File: src/rtl/stopwatch_ctrl.sv
// Stopwatch control and upper-digit stage: runs the start/stop/lap/reset FSM,
// counts seconds and minutes from the centisecond carry, and drives a lap-freezable display.
module stopwatch_ctrl #(
  parameter int SEC_MAX = 59,
  parameter int MIN_MAX = 59
) (
  input  logic       clk,
  input  logic       rst,
  input  logic       cs_clk,
  input  logic [6:0] cs_value,
  input  logic       start_stop,
  input  logic       lap_reset,
  output logic       cs_run,
  output logic       cs_clr_n,
  output logic [6:0] disp_cs,
  output logic [5:0] disp_sec,
  output logic [5:0] disp_min,
  output logic       running,
  output logic       lap_active,
  output logic       overflow
);

  localparam logic [1:0] IDLE  = 2'd0;
  localparam logic [1:0] RUN   = 2'd1;
  localparam logic [1:0] LAP   = 2'd2;
  localparam logic [1:0] PAUSE = 2'd3;

  localparam logic [5:0] SEC_LAST = 6'(SEC_MAX);
  localparam logic [5:0] MIN_LAST = 6'(MIN_MAX);

  logic [1:0] state;
  logic [1:0] state_nx;
  logic       clear_cnt;
  logic       cs_prev;
  logic       tick;
  logic       counting;
  logic [5:0] sec;
  logic [5:0] min;

  assign tick     = cs_clk & ~cs_prev;
  assign counting = (state == RUN) || (state == LAP);

  // Outputs decode the state register only, so they change one cycle after a pulse.
  assign running    = counting;
  assign cs_run     = counting;
  assign lap_active = (state == LAP);
  assign cs_clr_n   = (state != IDLE);

  // NOTE: every signal assigned in always_comb gets a default first so no latch is inferred.
  always_comb begin
    state_nx  = state;
    clear_cnt = 1'b0;
    if (start_stop) begin
      // start_stop has priority; a simultaneous lap_reset is dropped.
      case (state)
        IDLE:    state_nx = RUN;
        RUN:     state_nx = PAUSE;
        LAP:     state_nx = PAUSE;
        PAUSE:   state_nx = RUN;
        default: state_nx = IDLE;
      endcase
    end else if (lap_reset) begin
      case (state)
        IDLE:    state_nx = IDLE;
        RUN:     state_nx = LAP;
        LAP:     state_nx = RUN;
        PAUSE: begin
          state_nx  = IDLE;
          clear_cnt = 1'b1;
        end
        default: state_nx = IDLE;
      endcase
    end
  end

  // NOTE: reset is synchronous and active-low, so it is tested inside the clocked block.
  // NOTE: sequential state uses non-blocking assignments so all registers see pre-edge values.
  always_ff @(posedge clk) begin
    if (!rst) begin
      state    <= IDLE;
      cs_prev  <= 1'b0;
      sec      <= '0;
      min      <= '0;
      overflow <= 1'b0;
      disp_cs  <= '0;
      disp_sec <= '0;
      disp_min <= '0;
    end else begin
      state   <= state_nx;
      cs_prev <= cs_clk;

      // Display tracks live values except while a lap is frozen.
      if (state != LAP) begin
        disp_cs  <= cs_value;
        disp_sec <= sec;
        disp_min <= min;
      end

      if (clear_cnt) begin
        sec      <= '0;
        min      <= '0;
        overflow <= 1'b0;
      end else if (tick && counting) begin
        if (sec < SEC_LAST) begin
          sec <= sec + 6'd1;
        end else if (min < MIN_LAST) begin
          sec <= '0;
          min <= min + 6'd1;
        end else begin
          sec      <= '0;
          min      <= '0;
          overflow <= 1'b1;
        end
      end
    end
  end

endmodule
File: config.mk
export PLATFORM = asap7
export DESIGN_NAME = stopwatch_ctrl
export DESIGN_NICKNAME = d
export VERILOG_FILES = /design/src/rtl/stopwatch_ctrl.sv
export SDC_FILE = /design/constraint.sdc
export NUM_CORES = 1
export LEC_CHECK = 0
export BUFFER_PORTS_ARGS = -buffer_cell BUFx4_ASAP7_75t_R
export CAP_MARGIN = 20
export CORE_MARGIN = 3
export CORE_UTILIZATION = 58
export CORNER = WC
export DETAILED_ROUTE_END_ITERATION = 12
export PLACE_DENSITY = 0.82
export SYNTH_ARGS = -nofsm -noshare
export SYNTH_HDL_FRONTEND = slang
export SYNTH_SLANG_ARGS = --single-unit
File: constraint.sdc
# times in ps, capacitances in fF
create_clock -name clk -period 960 [get_ports clk]
set_input_delay 192 -clock clk [delete_from_list [all_inputs] [get_ports clk]]
set_output_delay 192 -clock clk [all_outputs]
set_load 1 [all_outputs]
Yosys cells after proc, flatten, opt, wreduce, memory -nomap -nowiden. Cells that the tools add are included.

Input bits: 12. Logic and storage cells: 40. Bits in read-only memories: 0. Memories: 0. Output and inout port bits: 24. Bits in latches: 0. Flip-flop bits (word level): 35. Bits in writable memories: 0.

Reductions and logical operators: 10. Shift-type cells: 0. Magnitude comparators: 2. Div/mod/pow operators: 0. Bitwise logic cells: 5. Eq/ne operators: 4. Add/subtract/negate cells: 2. Multiplexer cells: 9. Multipliers: 0.

Operator list (number): 6-bit by 1-bit adder with 6-bit output, second input constant (2); 6-bit < comparator, second input constant (2); 6-bit 2-to-1 mux (2); 2-bit one-hot mux with 3 select lines (1); 2-bit OR reduction (3); 2-bit == test, second input constant (2); 2-bit 2-to-1 mux (2); 1-bit inverter (4); 2-bit one-hot mux with 2 select lines (1); 2-bit nonzero test (2); 1-bit 2-to-1 mux (3); 3-bit AND reduction (1); 2-bit by 1-bit == test with 1-bit output, second input constant (1); 2-bit zero test (1); 2-bit != test, second input constant (1); 2-bit AND reduction (1); 1-bit AND (1); 1-bit logical AND (1); 1-bit logical OR (1).

Longest topological paths before layout.
Word-level depth: 5. Depth in mapped cells: 6. Gate-level depth less buffers: 4.

Worst setup path before layout. OpenSTA, ideal clock, no wires.

Kind: flip-flop to output port. From: reg state[0]. To: out running. Slack: 539.2 ps. Required time: 768.0 ps. Arrival time: 228.8 ps. Stages on the path, launching flop included: 4. Path buffers: 1. Cells stage by stage: DFFHQNx1 > XNOR2x1 > INVx1 > BUFx2.

Longest elaborated chain between the ends: 2. Elaborated cells between the ends (all ways): 3. Classes of those cells: 2 x eq/ne; 1 x reduce/logical.

RTL lines: start, declared (RTL line 31) `logic [1:0] state;`; start signal, assigned (RTL line 89) `state <= state_nx;`; 2-bit by 1-bit == test with 1-bit output or 2-bit == test (tied branches) (RTL line 41) `assign counting = (state == RUN) || (state == LAP);`; 1-bit logical OR * (RTL line 41); end, declared (RTL line 18) `output logic running,`.

Mark *: on every way between the ends. The rest lies on a longest branch, timed or not.

Worst setup path after layout.
From: reg state[1]. To: out lap_active.

Longest elaborated chain between the ends: 1.

RTL lines: 2-bit == test (RTL line 46) `assign lap_active = (state == LAP);`; end, declared (RTL line 19) `output logic lap_active,`.

No other way between the ends.

==> results.sh <==
export IMPL_outcome="complete, no violations"
export IMPL_synthCells=207
export IMPL_seq_area_frac_synth_pct=40.9
export IMPL_end_kind="output port"
export IMPL_grt_pass1_vias=1542
export IMPL_max_vdd_ir_drop_mv=1.07
export IMPL_dieArea_um2=158
export IMPL_n_antenna_cell=0
export IMPL_post_route_period_util_pct=60.3
export IMPL_route_detailed_drc=0
export IMPL_clk_latency_ps=76
export IMPL_cts_setup_buffers=0
export IMPL_top_level_ports=36
export IMPL_clk_pin_slew_worst_paths_ps=47
export IMPL_drtAntennaViolNets=0
export IMPL_skew_ps=6.41
export IMPL_finalHoldViolCount=0
export IMPL_dp_cells=258
export IMPL_min_path_type="reg -> reg"
export IMPL_final_max_slew_viol_count=0
export IMPL_drtPass1Iterations=2
export IMPL_root_buffer="BUFx2"
export IMPL_synth_seq_cells=35
export IMPL_start_util_pct=61.6
export IMPL_post_drt_wl_per_cell_um=1.92
export IMPL_fin_tns_setup_ps=0
export IMPL_final_cell_mix="INVx1, DFFHQNx1, BUFx4"
export IMPL_final_nets=231
export IMPL_vias_per_cell=6.31
export IMPL_grt_overflow=0
export IMPL_cts_tree="done"
export IMPL_syn_area_um2=25.0
export IMPL_cts_resized=0
export IMPL_n_fill_cell=233
export IMPL_hold_ws_ps=98.0
export IMPL_p_leak_nw=392
export IMPL_mostFrequentLayoutCell="INVx1"
export IMPL_place_ws_ps=472
export IMPL_rsz0062_at_grt="false"
export IMPL_hold_path_depth=2
export IMPL_finalInstanceArea_um2=28.2
export IMPL_crit_path_max_fanout=20
export IMPL_syn_area_per_cell_um2=0.121
export IMPL_power_density_mw_per_mm2=2340
export IMPL_slowest_delay_ps=127
export IMPL_drtIter0Drc=41
export IMPL_via_count=1672
export IMPL_cts_buffers=5
export IMPL_multi_input_area_um2=10.7
export IMPL_grt_max_degree=25
export IMPL_core_um2=40.6
export IMPL_dpl_cell_area_um2=27.5
export IMPL_cts_htree_levels=2
export IMPL_tightest_slew_ps=221
export IMPL_path_cells="INVx1 -> AND2x2 -> BUFx4"
export IMPL_rows=23
export IMPL_seqCellArea_um2=10.2
export IMPL_setup_slack_ps=382
export IMPL_routed_wl_um=509
export IMPL_reg2reg_depth=4
export IMPL_track_usage_pct=3.86
export IMPL_crit_arrival_ps=386
export IMPL_fin_total_pwr_uw=65.9
export IMPL_ys_types=27
export IMPL_min_period_ps=578
export IMPL_cp_start_kind="register"
export IMPL_die_w_um=12.6
export IMPL_routabilityCongestion=0.517
export IMPL_timing_fmax_mhz=1730
export IMPL_yosys_warnings=1
export IMPL_clock_path_buffers=2
export IMPL_drv_cap=0
export IMPL_grt_pass1_wl_um=800
export IMPL_crit_slowest_cell="DFFHQNx1"
export IMPL_clock_sinks=35
export IMPL_utilization_pct=69.5
export IMPL_required_ps=768
export IMPL_hold_buffers=0
export IMPL_final_cells=265
export IMPL_syn2layout_area_growth_pct=12.9
export IMPL_relSlewSlack_pct=30.8
export IMPL_io_buffers=35
export IMPL_chipHeight_um=12.6
export IMPL_critPathKind="reg -> out"
export IMPL_synthesis_nets=219
export IMPL_drive_above_1_share_pct=41.1
export IMPL_setup_viol=0
export IMPL_post_dp_hpwl_um=401
[final cells by class]
type                       count  area share [%]
clock buffer                   7            2.43
inverter                      37            5.74
multi-input combinational    104            38.0
sequential                    35            36.2
tap                           46            4.76
timing repair buffer          36            12.9
[cell usage after synthesis, drive strengths merged]
master	n	share of area (%)
AND2	7	2.9
AND3	6	2.2
AND5	1	0.47
AO21	5	1.8
AOI21	1	0.47
BUF	31	9.8
DFFHQN	35	41
INV	37	6.5
NAND2	4	1.4
NOR2	7	2.5
OA21	9	3.7
OA211	21	9.8
OA31	1	0.88
OAI21	4	1.9
OR2	3	1.3
OR3	28	9.8
OR4	2	0.88
OR5	2	0.99
XNOR2	3	2.0
[final timing paths]
kind | to | from | slack, ps
worst max-delay path | lap_active | state[1] | 382
worst min-delay path | overflow | overflow | 98
worst max register to register | state[1] | state[0] | 554
worst min register to register | overflow | overflow | 98
[flip-flops by register name, summed over array words and instances, names as in the netlist]
register / flops
cs_prev: 1
disp_cs: 7
disp_min: 6
disp_sec: 6
min: 6
overflow: 1
sec: 6
state: 2
[layer usage]
layer	vias up	wire length (um)	GRT usage, %
M4	24	57	2.35
M1	683	-	-
M6	0	0	0
M7	-	0	0
M3	97	232	7.06
M5	0	25	1.42
M2	868	194	8.06
[power breakdown]
part | internal (mW) | switching, mW
sequential | 0.0352 | 0.000710
combinational | 0.00564 | 0.00443
clock | 0.00905 | 0.0104
[worst max-delay path: cells and delay by family (launching register included)]
| kind | cells | cell delay (ps) |
|---|---|---|
| and+or+nand+nor | 1 | 79 |
| DFF | 1 | 127 |
| buffers and inverters | 2 | 104 |
[kinds of logic (layout without fill, tap and decap cells)]
kind of cell / count (synthesis) / in the layout / synth area share [%]
xor gates and xnor gates: 3 / 3 / 1.98
AOI/OAI and AO/OA: 41 / 41 / 18.4
DFF: 35 / 35 / 40.9
buffers and inverters: 68 / 80 / 16.3
and+or+nand+nor: 60 / 60 / 22.4
Power figures use the tool's default switching activity.
